### config.mk
export PLATFORM = ihp-sg13g2
export DESIGN_NAME = sfp_link_supervisor
export DESIGN_NICKNAME = d
export VERILOG_FILES = /design/src/rtl/sfp_link_supervisor.sv
export SDC_FILE = /design/constraint.sdc
export NUM_CORES = 1
export LEC_CHECK = 0
export BUFFER_PORTS_ARGS = -buffer_cell sg13g2_buf_4
export CAP_MARGIN = 20
export CELL_PAD_IN_SITES_DETAIL_PLACEMENT = 1
export CELL_PAD_IN_SITES_GLOBAL_PLACEMENT = 2
export CORE_MARGIN = 17
export CORE_UTILIZATION = 38
export CTS_CLUSTER_DIAMETER = 40
export DETAILED_ROUTE_END_ITERATION = 12
export PLACE_DENSITY = 0.87
export RECOVER_POWER = 100
export SYNTH_ARGS = -nofsm -noshare
export SYNTH_HDL_FRONTEND = slang
export SYNTH_SLANG_ARGS = --single-unit
### constraint.sdc
create_clock -name i_clock -period 1.4 [get_ports i_clock]
set_input_delay 0.14 -clock i_clock [delete_from_list [all_inputs] [get_ports i_clock]]
set_output_delay 0.14 -clock i_clock [all_outputs]
set_load 0.05 [all_outputs]
### src/rtl/sfp_link_supervisor.sv
// Per-channel SFP+ link bring-up / fault-recovery sequencer.
// Each channel conditions LOS/TX_FAULT/MOD_ABS and sequences the PHY reset and TX_DISABLE.
//
// state      | meaning
// -----------+-----------------------------------------------------------
// ABSENT     | no module present; PHY held in reset, laser disabled
// RESET      | PHY reset held for P_RESET_CYCLES
// WAIT_READY | PHY released, waiting for ready (timeout only while light is present)
// UP         | link up
// FAULT      | TX_DISABLE pulse to clear a transmitter fault
// LOCKOUT    | retries exhausted; waits for i_restart
module sfp_link_supervisor #(
    parameter int P_CHANNELS        = 1,
    parameter int P_DEBOUNCE_CYCLES = 1024,
    parameter int P_RESET_CYCLES    = 256,
    parameter int P_READY_TIMEOUT   = 2**20,
    parameter int P_TXDIS_CYCLES    = 1024,
    parameter int P_MAX_RETRIES     = 7
) (
    input  logic                                                 i_clock,
    input  logic                                                 i_reset_n,
    input  logic [P_CHANNELS-1:0]                                i_sfp_los,
    input  logic [P_CHANNELS-1:0]                                i_sfp_tx_fault,
    input  logic [P_CHANNELS-1:0]                                i_sfp_mod_abs,
    input  logic [P_CHANNELS-1:0]                                i_phy_ready,
    input  logic [P_CHANNELS-1:0]                                i_restart,
    output logic [P_CHANNELS-1:0]                                o_phy_reset_n,
    output logic [P_CHANNELS-1:0]                                o_sfp_tx_disable,
    output logic [P_CHANNELS-1:0]                                o_link_up,
    output logic [P_CHANNELS-1:0]                                o_lockout,
    output logic [P_CHANNELS-1:0]                                o_link_change,
    output logic [P_CHANNELS-1:0][2:0]                           o_state,
    output logic [P_CHANNELS-1:0][$clog2(P_MAX_RETRIES+1)-1:0]   o_retry_count
);

    localparam int T_MAX_A = (P_RESET_CYCLES > P_TXDIS_CYCLES) ? P_RESET_CYCLES : P_TXDIS_CYCLES;
    localparam int T_MAX   = (P_READY_TIMEOUT > T_MAX_A) ? P_READY_TIMEOUT : T_MAX_A;
    localparam int TW      = $clog2(T_MAX + 1);
    localparam int RW      = $clog2(P_MAX_RETRIES + 1);
    localparam int DW      = $clog2(P_DEBOUNCE_CYCLES + 1);
    // {abs, fault, los}: safe defaults assume no module and no light
    localparam logic [2:0] DB_RST = 3'b101;

    typedef enum logic [2:0] {
        S_ABSENT     = 3'd0,
        S_RESET      = 3'd1,
        S_WAIT_READY = 3'd2,
        S_UP         = 3'd3,
        S_FAULT      = 3'd4,
        S_LOCKOUT    = 3'd5
    } state_e;

    for (genvar c = 0; c < P_CHANNELS; c++) begin : g_ch
        logic [2:0]    raw;
        logic [2:0]    sync1_q, sync2_q, samp_q, db_q, db_d;
        logic [DW-1:0] cnt_q [3];
        logic [DW-1:0] cnt_d [3];
        logic          los_db, fault_db, abs_db;

        assign raw = {i_sfp_mod_abs[c], i_sfp_tx_fault[c], i_sfp_los[c]};

        // two-flop synchroniser followed by a registered debouncer sample
        always_ff @(posedge i_clock or negedge i_reset_n) begin
            if (!i_reset_n) begin
                sync1_q <= DB_RST;
                sync2_q <= DB_RST;
                samp_q  <= DB_RST;
                db_q    <= DB_RST;
                for (int j = 0; j < 3; j++) cnt_q[j] <= '0;
            end else begin
                sync1_q <= raw;
                sync2_q <= sync1_q;
                samp_q  <= sync2_q;
                db_q    <= db_d;
                for (int j = 0; j < 3; j++) cnt_q[j] <= cnt_d[j];
            end
        end

        always_comb begin
            db_d = db_q;
            for (int j = 0; j < 3; j++) begin
                cnt_d[j] = '0;
                if (samp_q[j] != db_q[j]) begin
                    if (cnt_q[j] == DW'(P_DEBOUNCE_CYCLES - 1)) db_d[j] = samp_q[j];
                    else                                         cnt_d[j] = cnt_q[j] + 1'b1;
                end
            end
        end

        assign los_db   = db_q[0];
        assign fault_db = db_q[1];
        assign abs_db   = db_q[2];

        state_e        state_q, state_d;
        logic [TW-1:0] timer_q, timer_d;
        logic [RW-1:0] retry_q, retry_d, retry_inc;
        logic          attempt_failed;
        logic          phy_rst_n_q, txdis_q, up_q, up_dly_q, lock_q, chg_q;

        always_ff @(posedge i_clock or negedge i_reset_n) begin
            if (!i_reset_n) begin
                state_q     <= S_ABSENT;
                timer_q     <= '0;
                retry_q     <= '0;
                phy_rst_n_q <= 1'b0;
                txdis_q     <= 1'b1;
                up_q        <= 1'b0;
                up_dly_q    <= 1'b0;
                lock_q      <= 1'b0;
                chg_q       <= 1'b0;
            end else begin
                state_q     <= state_d;
                timer_q     <= timer_d;
                retry_q     <= retry_d;
                phy_rst_n_q <= (state_d == S_WAIT_READY) || (state_d == S_UP);
                txdis_q     <= (state_d == S_ABSENT) || (state_d == S_FAULT) || (state_d == S_LOCKOUT);
                up_q        <= (state_d == S_UP);
                up_dly_q    <= up_q;
                lock_q      <= (state_d == S_LOCKOUT);
                chg_q       <= up_q ^ up_dly_q;
            end
        end

        always_comb begin
            state_d        = state_q;
            timer_d        = timer_q + 1'b1;
            retry_d        = retry_q;
            retry_inc      = retry_q + 1'b1;
            attempt_failed = 1'b0;
            if (abs_db) begin
                state_d = S_ABSENT;
                retry_d = '0;
            end else if (fault_db && (state_q inside {S_ABSENT, S_RESET, S_WAIT_READY, S_UP})) begin
                state_d = S_FAULT;
            end else begin
                case (state_q)
                    S_ABSENT:     state_d = S_RESET;
                    S_RESET:      if (timer_q == TW'(P_RESET_CYCLES - 1)) state_d = S_WAIT_READY;
                    S_WAIT_READY: begin
                        if (i_phy_ready[c] && !los_db) begin
                            state_d = S_UP;
                            retry_d = '0;
                        end else if (!los_db && timer_q == TW'(P_READY_TIMEOUT - 1)) begin
                            attempt_failed = 1'b1;
                        end
                    end
                    S_UP:         if (los_db || !i_phy_ready[c]) state_d = S_RESET;
                    S_FAULT:      if (timer_q == TW'(P_TXDIS_CYCLES - 1)) attempt_failed = 1'b1;
                    S_LOCKOUT: begin
                        if (i_restart[c]) begin
                            state_d = S_RESET;
                            retry_d = '0;
                        end
                    end
                    default:      state_d = S_ABSENT;
                endcase
            end
            if (attempt_failed) begin
                retry_d = retry_inc;
                state_d = (retry_inc == RW'(P_MAX_RETRIES)) ? S_LOCKOUT : S_RESET;
            end
            // no light in WAIT_READY is not a failed attempt, so its timer stays parked
            if (state_d != state_q || (state_q inside {S_ABSENT, S_UP, S_LOCKOUT}) ||
                (state_q == S_WAIT_READY && los_db))
                timer_d = '0;
        end

        assign o_phy_reset_n[c]    = phy_rst_n_q;
        assign o_sfp_tx_disable[c] = txdis_q;
        assign o_link_up[c]        = up_q;
        assign o_lockout[c]        = lock_q;
        assign o_link_change[c]    = chg_q;
        assign o_state[c]          = state_q;
        assign o_retry_count[c]    = retry_q;
    end

endmodule

* Yosys cells after proc, flatten, opt, wreduce, memory -nomap -nowiden
Cells that the tools add are included.
** Operators by class
- Bitwise logic cells :: 1
- Add/subtract/negate cells :: 5
- Multiplexer cells :: 28
- Eq/ne operators :: 23
- Reductions and logical operators :: 21
** Operators with widths (number)
- two-way mux 11 bit :: 6
- two-way mux 3 bit :: 13
- adder 11 x 1 -> 11 bit, second input constant :: 3
- equality test 11 x 10 -> 1 bit, second input constant :: 3
- adder 21 x 1 -> 21 bit, second input constant :: 1
- equality test 21 x 10 -> 1 bit, second input constant :: 1
- equality test 21 x 20 -> 1 bit, second input constant :: 1
- equality test 21 x 8 -> 1 bit, second input constant :: 1
- two-way mux 21 bit :: 1
- case mux 3 bit (6 select lines) :: 1
- equality test 3 bit, second input constant :: 5
- equality test 3 x 2 -> 1 bit, second input constant :: 4
- nonzero test 4 bit :: 2
- zero test 3 bit :: 2
- logical OR 1 bit :: 6
- case mux 3 bit (2 select lines) :: 1
- AND reduction 2 bit :: 3
- two-way mux 1 bit :: 5
- logical AND 1 bit :: 4
- != test 4 x 3 -> 1 bit, second input constant :: 1
- != test 4 bit, second input constant :: 1
- AND reduction 4 bit :: 1
- adder 3 x 1 -> 3 bit, second input constant :: 1
- equality test 3 x 1 -> 1 bit, second input constant :: 1
- other kinds (7) :: 10
** Word-level totals
- Register bits after elaboration :: 78
- Input bits :: 7
- Output and inout port bits :: 11

* Longest topological paths before layout
Gate-level depths: netlist (run 1).
- Word-level depth :: 12
- Depth in mapped cells :: 10

* Worst setup path before layout (run 1)
Ideal clock, no wire load.
- Path kind :: flip-flop to flip-flop
- From :: register g_ch[0].state_q[2], in the netlist o_state[2]
- To :: register g_ch[0].timer_q[10]
- Cell stages (with the launch flop) :: 11
- Path slack :: -0.201 ns
- Data arrival time :: 1.480 ns
- Path through :: dfrbpq_1 -> buf_4 -> or4_1 -> nor4_2 -> a21o_1 -> nand3_1 -> buf_1 -> nand3_1 -> nand4_1 -> buf_4 -> nor2_1
** On the way
- Cells in the longest elaborated chain, start to end :: 10
- Elaborated cells on any way between the ends :: 25
- Classes of those cells :: eq/ne: 6; mux: 12; reduce/logical: 7
** RTL lines
- start, declared :: line 94 : state_e state_q, state_d;
- start signal, assigned :: line 112 : state_q <= state_d;
- equality test 3 x 1 -> 1 bit, or another cell as far along :: line 133, 136
- nonzero test 4 bit :: line 133 : end else if (fault_db && (state_q inside {S_ABSENT, S_RESET, S_WAIT_READY, S_UP})) begin
- logical AND 1 bit :: line 133
- two-way mux 3 bit / two-way mux 1 bit (equally long branches) :: line 133
- two-way mux 3 bit / two-way mux 1 bit (equally long branches) :: line 130 : if (abs_db) begin
- two-way mux 3 bit :: line 158 : if (attempt_failed) begin
- != test 3 bit :: line 163 : if (state_d != state_q || (state_q inside {S_ABSENT, S_UP, S_LOCKOUT}) ||
- logical OR 1 bit :: line 163
- logical OR 1 bit * :: line 163
- two-way mux 21 bit * :: line 163
- net g_ch[0].timer_d[10] :: line 95 : logic [TW-1:0] timer_q, timer_d;
- end signal, assigned :: line 113 : timer_q <= timer_d;
- end, declared :: line 95
Mark *: on every way through the listed nets, which the timed path passes. The rest lies on a longest branch.
A chain may end at the register's enable or synchronous reset.

* Worst setup path in the final report (run 1)
- From :: register g_ch[0].timer_q[16]
- To :: register g_ch[0].timer_q[16]
** On the way
- Cells in the longest elaborated chain, start to end :: 12
- Elaborated cells on any way between the ends :: 20
- Classes of those cells :: add/sub: 1; eq/ne: 4; mux: 12; reduce/logical: 3
** RTL lines
- equality test 21 x 20 -> 1 bit :: line 143 : end else if (!los_db && timer_q == TW'(P_READY_TIMEOUT - 1)) begin
- logical AND 1 bit :: line 143
- two-way mux 1 bit :: line 143
- two-way mux 1 bit :: line 140 : if (i_phy_ready[c] && !los_db) begin
- case mux 1 bit (2 select lines) :: line 136 : case (state_q)
- two-way mux 1 bit :: line 133
- two-way mux 1 bit :: line 130
- two-way mux 3 bit * :: line 158
- net g_ch[0].state_d[1] :: line 94
- != test 3 bit * :: line 163
- logical OR 1 bit * (2 in series) :: line 163
- two-way mux 21 bit * :: line 163
- net g_ch[0].timer_d[16] :: line 95
Marks and branches as above.

==> results of run 1 <==
-- final cells by class --
class                           count  area, um2  share of cell area (%)
Sequential cell                    77       3783                   48.61
Multi-Input combinational cell    237       2489                   31.99
Clock buffer                       29      479.0                   6.155
Clock inverter                      3      16.33                  0.2098
Inverter                           13      70.76                  0.9093
Timing Repair Buffer              111      943.5                   12.12
-- worst max path at each step --
stage | end | slack [ns] | cells past startpoint
after floorplan | g_ch[0].timer_q[10]$_DFF_PN0_ | -0.03 | 10
after global placement | g_ch[0].timer_q[3]$_DFF_PN0_ | -0.09 | 9
after detailed placement | g_ch[0].timer_q[1]$_DFF_PN0_ | -0.12 | 9
after CTS | g_ch[0].timer_q[13]$_DFF_PN0_ | -0.07 | 9
after global routing | g_ch[0].timer_q[10]$_DFF_PN0_ | -0.19 | 9
final | g_ch[0].timer_q[16]$_DFF_PN0_ | -0.1 | 9
-- state kept, by name (all words and copies together), names as in the netlist, 3 cells and up --
name,count
g_ch.cnt_q,33
g_ch.timer_q,21
g_ch.db_q,3
g_ch.samp_q,3
g_ch.sync1_q,3
g_ch.sync2_q,3
o_retry_count,3
o_state,3
-- power groups by stage --
| stage | registers [mW] | clock network, mW | logic, mW |
|---|---|---|---|
| 6_report | 3.01 | 1.55 | 0.0831 |
| 5_1_grt | 3.01 | 1.70 | 0.0950 |
| 3_5_place_dp | 3.04 | 0 | 0.0806 |
| 4_1_cts | 3.01 | 1.60 | 0.0884 |
| 3_3_place_gp | 3.04 | 0 | 0.0779 |
| 2_1_floorplan | 3.04 | 0 | 0.0267 |
-- Yosys cell counts (4+ instances only) --
cell type,n
a21o_1,4
a21oi_1,8
and2_1,4
buf_1,5
dfrbpq_1,77
inv_1,13
nand2_1,26
nand2b_1,5
nand3_1,17
nand4_1,12
nor2_1,67
nor2b_1,6
nor3_1,7
o21ai_1,7
xnor2_1,30
xor2_1,22
-- stage by stage --
step | hold WS [ns] | power (mW) | area, um2
after CTS | 0.06248 | 4.698 | 7833
after detailed placement | 0.1859 | 3.125 | 7105
final | 0.07104 | 4.651 | 7782
after global placement | 0.1860 | 3.121 | 7105
after global routing | 0.07138 | 4.804 | 7782
after floorplan | 0.1722 | 3.070 | 6370
-- cells by family (layout without fill, tap and decap cells) --
group | count (synthesis) | count (layout) | synth area share [%]
AOI/OAI and AO/OA | 21 | 21 | 3.406
xor gates and xnor gates | 52 | 52 | 11.91
buffers and inverters | 23 | 156 | 2.662
DFF | 77 | 77 | 59.50
muxes | 3 | 3 | 0.8586
and+or+nand+nor | 161 | 161 | 21.67
-- worst max-delay path, cell delays in order, from the launching register on --
cell and delay (ns):
dfrbpq_2 0.19, or4_1 0.27, nor3_2 0.08, nand3_1 0.09, a221oi_1 0.18, a21o_1 0.15, nand4_1 0.11, buf_4 0.13
buf_8 0.09, nor2_2 0.06
-- placed cells by master (no fill, tap or decap), types with 4 or more instances in the layout --
cell,instances
buf_1,103
dfrbpq_1,71
nor2_1,53
xnor2_1,30
nand2_1,25
xor2_1,22
buf_8,18
nand3_1,17
inv_1,16
nor2_2,14
nand4_1,12
a21oi_1,8
o21ai_1,7
buf_4,6
dfrbpq_2,6
buf_2,6
nand2b_1,5
nor2b_1,5
nor3_1,4
a21o_1,4
and2_1,4
dlygate4sd3_1,4
-- repair_timing --
action	4_1_cts	5_1_grt
hold endpoints to repair	4	0
pin swaps	17	18
endpoints found under the setup margin	22	29
resized for setup	19	8
setup buffers	11	6
hold buffers	4	0
-- per-layer routing --
metal	vias up	share of wire (%)
Metal4	0	0.53
Metal3	20	40
Metal1	1427	-
Metal5	-	0
Metal2	1192	60
==> flow_summary.yaml, run 1 <==
status:
  run_status: "finished, violations left"
  violations: "max-fanout violations, negative setup slack"
drt:
  viasPerCell: 5.615
  wl_metal3_mm: 4.106
  wl_metal4_um: 55
  wirelength_mm: 10.36
  routedWlPerCell_um: 22.04
  first_pass_iters: 4
  drc: 0
  vias: 2639
  antenna_left: 0
  drt_iter0_markers: 96
  metal2Wirelength_mm: 6.199
min_path:
  hp-class: "input pin to register"
  min_to: "o_link_up$_DFF_PN0_"
  whs_path_depth: 4
  hp-start: "i_phy_ready"
yosys:
  synthFlopType: "dfrbpq_1"
  syn_area_um2: 6340
  ys_types: 28
  syn_area_per_cell_um2: 18.81
  netlist_instances: 337
  yosysSeqAreaShare_pct: 59.50
  synth_largest_area_cell: "dfrbpq_1"
  synth_top_area_share_pct: 59.50
  synth_seq_cells: 77
  synth_area_leaders: "dfrbpq_1, nor2_1, xnor2_1"
  ys_warn_count: 1
  synthesis.nets: 344
pwr:
  ir_worst_vdd_uv: 6396
  power_leakage_nw: 509.8
  clkPwrFrac_pct: 33.4
  intPower_mw: 3.999
  p_sw_mw: 0.6513
  power.share.sequential_pct: 64.8
  power_frac_comb_pct: 1.8
  power.density_nw_per_um2: 597.7
  sw_frac_of_total_pct: 14.00
grt:
  grt_pass1_wl_mm: 17.35
  grt_usage_pct: 5.720
  grt-ovfl-total: 0
  antenna_found_initial: 0
  busiest_layer: "Metal2"
  grt_max_degree: 17
  use_metal2_pct: 15.42
  grtUsagemetal3_pct: 8.283
  use_metal4_pct: 0
  grt_pass1_vias: 2902
place:
  placed_cells: 422
  port_buffers: 17
  pre_cts_ws_ns: -0.1170
  gp_congestion: 0.4612
  hpwlAfterDp_mm: 7.537
floorplanning:
  die_h_um: 163.2
  die_w_um: 163.2
  row_count: 33
  initial_core_util_pct: 39.51
  core-area_um2: 16050
  fp.dieArea_um2: 26620
  tap_cells: 0
  ios: 18
sta:
  finClkSkew_ns: 0.005293
  fin_ws_ns: -0.09610
  rsz0062_at_grt: "yes"
  hold_violations: 0
  setup_viol: 21
  min_period_ns: 1.496
  worstMarginPinSlew_ns: 0.2273
  fanout_violations: 1
  max_freq_ghz: 0.6684
  min_period_over_period_pct: 106.9
  slew_viol_final: 0
  finalSetupTns_ns: -1.533
  slew_headroom_pct: 90.93
critical_path:
  critPathRequiredTime_ns: 1.61
  r2r_slack_ns: -0.1
  crit_arrival_ns: 1.70
  r2r-end: "g_ch[0].timer_q[16]$_DFF_PN0_"
  reg2reg_depth: 9
  cp-startpoint: "g_ch[0].timer_q[16]$_DFF_PN0_"
  startpoint_type: "register"
  r2r-start: "g_ch[0].timer_q[16]$_DFF_PN0_"
  cp-end-kind: "register"
  cp_max_fo: 6
  crit_type: "register to register"
cts:
  cts_sinks: 77
  clk_latency_ns: 0.34
  path_clk_slew_ns: 0.03
  clockBufferDepth: 2
  cts_tree: "built"
  clock-root-buffer: "buf_4"
  cts_max_level: 4
  cts_buffers: 17
final_layout:
  fillers: 1078
  layoutNonFillerInstCount: 470
  drive_gt1_share_pct: 12.34
  final_util_pct: 48.50
  final_nets: 464
  diodes: 0
  synthToLayoutAreaGrowth_pct: 22.75
flow_run:
  maxCapViolations: 0
Note: power is estimated with default switching activity, not from simulation.
==> inputs of run 2 (changes only) <==
Settings changed: BUFFER_PORTS_ARGS -buffer_cell sg13g2_buf_4 to unset, CORE_UTILIZATION 38 to 39, DONT_BUFFER_PORTS set to 1.
==> run 2 against run 1 <==
Compared with the run above:
- the run still ends with max-fanout violations, negative setup slack unresolved
- critical path type unchanged
- count of clock-buffer cells in the layout unchanged
- register-to-register slack worse by 0.08 ns
- wire length decreased by 1.4%
- utilization down 0.37 points
==> flow_summary.yaml, run 2 (same netlist as run 1, synthesis figures left out) <==
sta:
  slew_viol_final: 0
  fanout_violations: 3
  slew_headroom_pct: 66.54
  hold_violations: 0
  max_freq_ghz: 0.6356
  rsz0062_at_grt: "yes"
  setup_viol: 24
  finClkSkew_ns: 0.003210
  min_period_ns: 1.573
  min_period_over_period_pct: 112.4
  finalSetupTns_ns: -3.095
  worstMarginPinSlew_ns: 0.8391
  fin_ws_ns: -0.1734
min_path:
  hp-class: "input pin to register"
  hp-start: "i_restart"
drt:
  viasPerCell: 5.824
  antenna_left: 0
  routedWlPerCell_um: 22.81
  drc: 0
  drt_iter0_markers: 108
  wirelength_mm: 10.22
  first_pass_iters: 4
  vias: 2609
final_layout:
  largest-register: "g_ch.cnt_q"
  reg_top3: "g_ch.cnt_q: 33 flops, g_ch.timer_q: 21 flops"
  synthToLayoutAreaGrowth_pct: 20.46
  drive_gt1_share_pct: 15.63
  layout_commonest_cell: "buf_1"
  layoutNonFillerInstCount: 448
  fin_area_um2: 7637
  largest_reg_flops: 33
  mostFrequentLayoutCells: "buf_1, dfrbpq_1, nor2_1"
  final_nets: 442
  diodes: 0
floorplanning:
  core-area_um2: 15870
  die_h_um: 161.5
  die_w_um: 161.5
  fp.dieArea_um2: 26080
  tap_cells: 0
  row_count: 33
  ios: 18
  initial_core_util_pct: 39.95
grt:
  use_metal4_pct: 0.1052
  grtUsagemetal3_pct: 8.590
  grt_max_degree: 78
  use_metal2_pct: 14.25
  grt_pass1_vias: 2820
  grt_usage_pct: 5.570
  grt_pass1_wl_mm: 16.84
  grt-ovfl-total: 0
  busiest_layer: "Metal2"
  antenna_found_initial: 0
place:
  port_buffers: 0
  placed_cells: 391
  hpwlAfterDp_mm: 6.816
  gp_congestion: 0.4655
  placed_area_um2: 6724
status:
  violations: "max-fanout violations, negative setup slack"
  run_status: "finished, violations left"
critical_path:
  cp_max_fo: 6
  cp-startpoint: "g_ch[0].timer_q[20]$_DFF_PN0_"
  critPathRequiredTime_ns: 1.61
  crit_type: "register to register"
  r2r-start: "g_ch[0].timer_q[20]$_DFF_PN0_"
  startpoint_type: "register"
  crit_arrival_ns: 1.78
  cp-end-kind: "register"
cts:
  path_clk_slew_ns: 0.03
  cts_buffers: 17
  cts_sinks: 77
  clock-root-buffer: "buf_4"
  clk_latency_ns: 0.33
  clockBufferDepth: 2
  cts_tree: "built"
  cts_max_level: 4
pwr:
  power.density_nw_per_um2: 606.9
  ir_worst_vdd_uv: 8817
  power_leakage_nw: 510.8
  design_power_total_mw: 4.635
flow_run:
  maxCapViolations: 0
[run 2: cell count changes in the layout (fill, tap and decap cells not counted), sizes merged]
cell         delta
dlygate4sd3     +1
dlygate4sd2     -3
buf            -20
[run 2: critical path, cell delays in order, from the launching register on]
cell and delay (ns):
dfrbpq_1 0.18, buf_1 0.07, or4_1 0.20, buf_2 0.09, or2_1 0.13, nor4_2 0.13
or2_1 0.12, a21o_1 0.11, nand4_1 0.15, buf_2 0.14, buf_8 0.09, nor2_2 0.05
[run 2: path summary, 6_finish.rpt]
check	to	slack, ns	depth (start not counted)
setup / recovery	g_ch[0].timer_q[15]$_DFF_PN0_	-0.17	11
hold / removal	o_retry_count[1]$_DFFE_PN0P_	0.1	4
setup reg to reg	g_ch[0].timer_q[15]$_DFF_PN0_	-0.17	11
hold reg to reg	g_ch[0].sync2_q[0]$_DFF_PN1_	0.19	0
max in group asynchronous	o_retry_count[2]$_DFFE_PN0P_	0.62	1
min in group asynchronous	g_ch[0].cnt_q[26]$_DFF_PN0_	0.64	1
[run 2: area by class of cell]
class	instances	area [um2]
clock buffers	29	479.0
clock inverters	3	16.33
fillers	1048	8230
inverters	13	70.76
multi-input cells	237	2537
flip-flops and latches	77	3779
repair buffers	89	754.8
[run 2: timing repair]
item	4_1_cts	5_1_grt
endpoints found under the setup margin	25	31
setup buffers	12	12
hold buffers	4	2
pin swaps	21	20
gates resized for setup	28	25
endpoints found under the hold margin	59	15
[run 2: per-stage QoR]
stage          utilization (%)  worst slack (ns)  hold slack [ns]
2_1_floorplan                -          -0.03408           0.1722
3_3_place_gp             42.38           -0.1731           0.1725
3_5_place_dp             42.38           -0.2146           0.1725
4_1_cts                  47.31           -0.1197         -0.07095
5_1_grt                  48.13           -0.2923          0.08450
6_report                 48.13           -0.1734          0.09809
[run 2: report_power, final]
group / total (mW) / switching (mW) / internal, mW
Combinational: 0.0673 / 0.0430 / 0.0242
Clock: 1.55 / 0.589 / 0.962
Sequential: 3.02 / 0.0135 / 3.00
Total: 4.63 / 0.646 / 3.99
[run 2: routing by layer]
metal | up-vias | routed length, um | part of all wire [%]
Metal1 | 1383 | - | -
Metal4 | 2 | 175 | 1.7
Metal3 | 36 | 4320 | 42
Metal5 | - | 4 | 0.039
Metal2 | 1188 | 5718 | 56
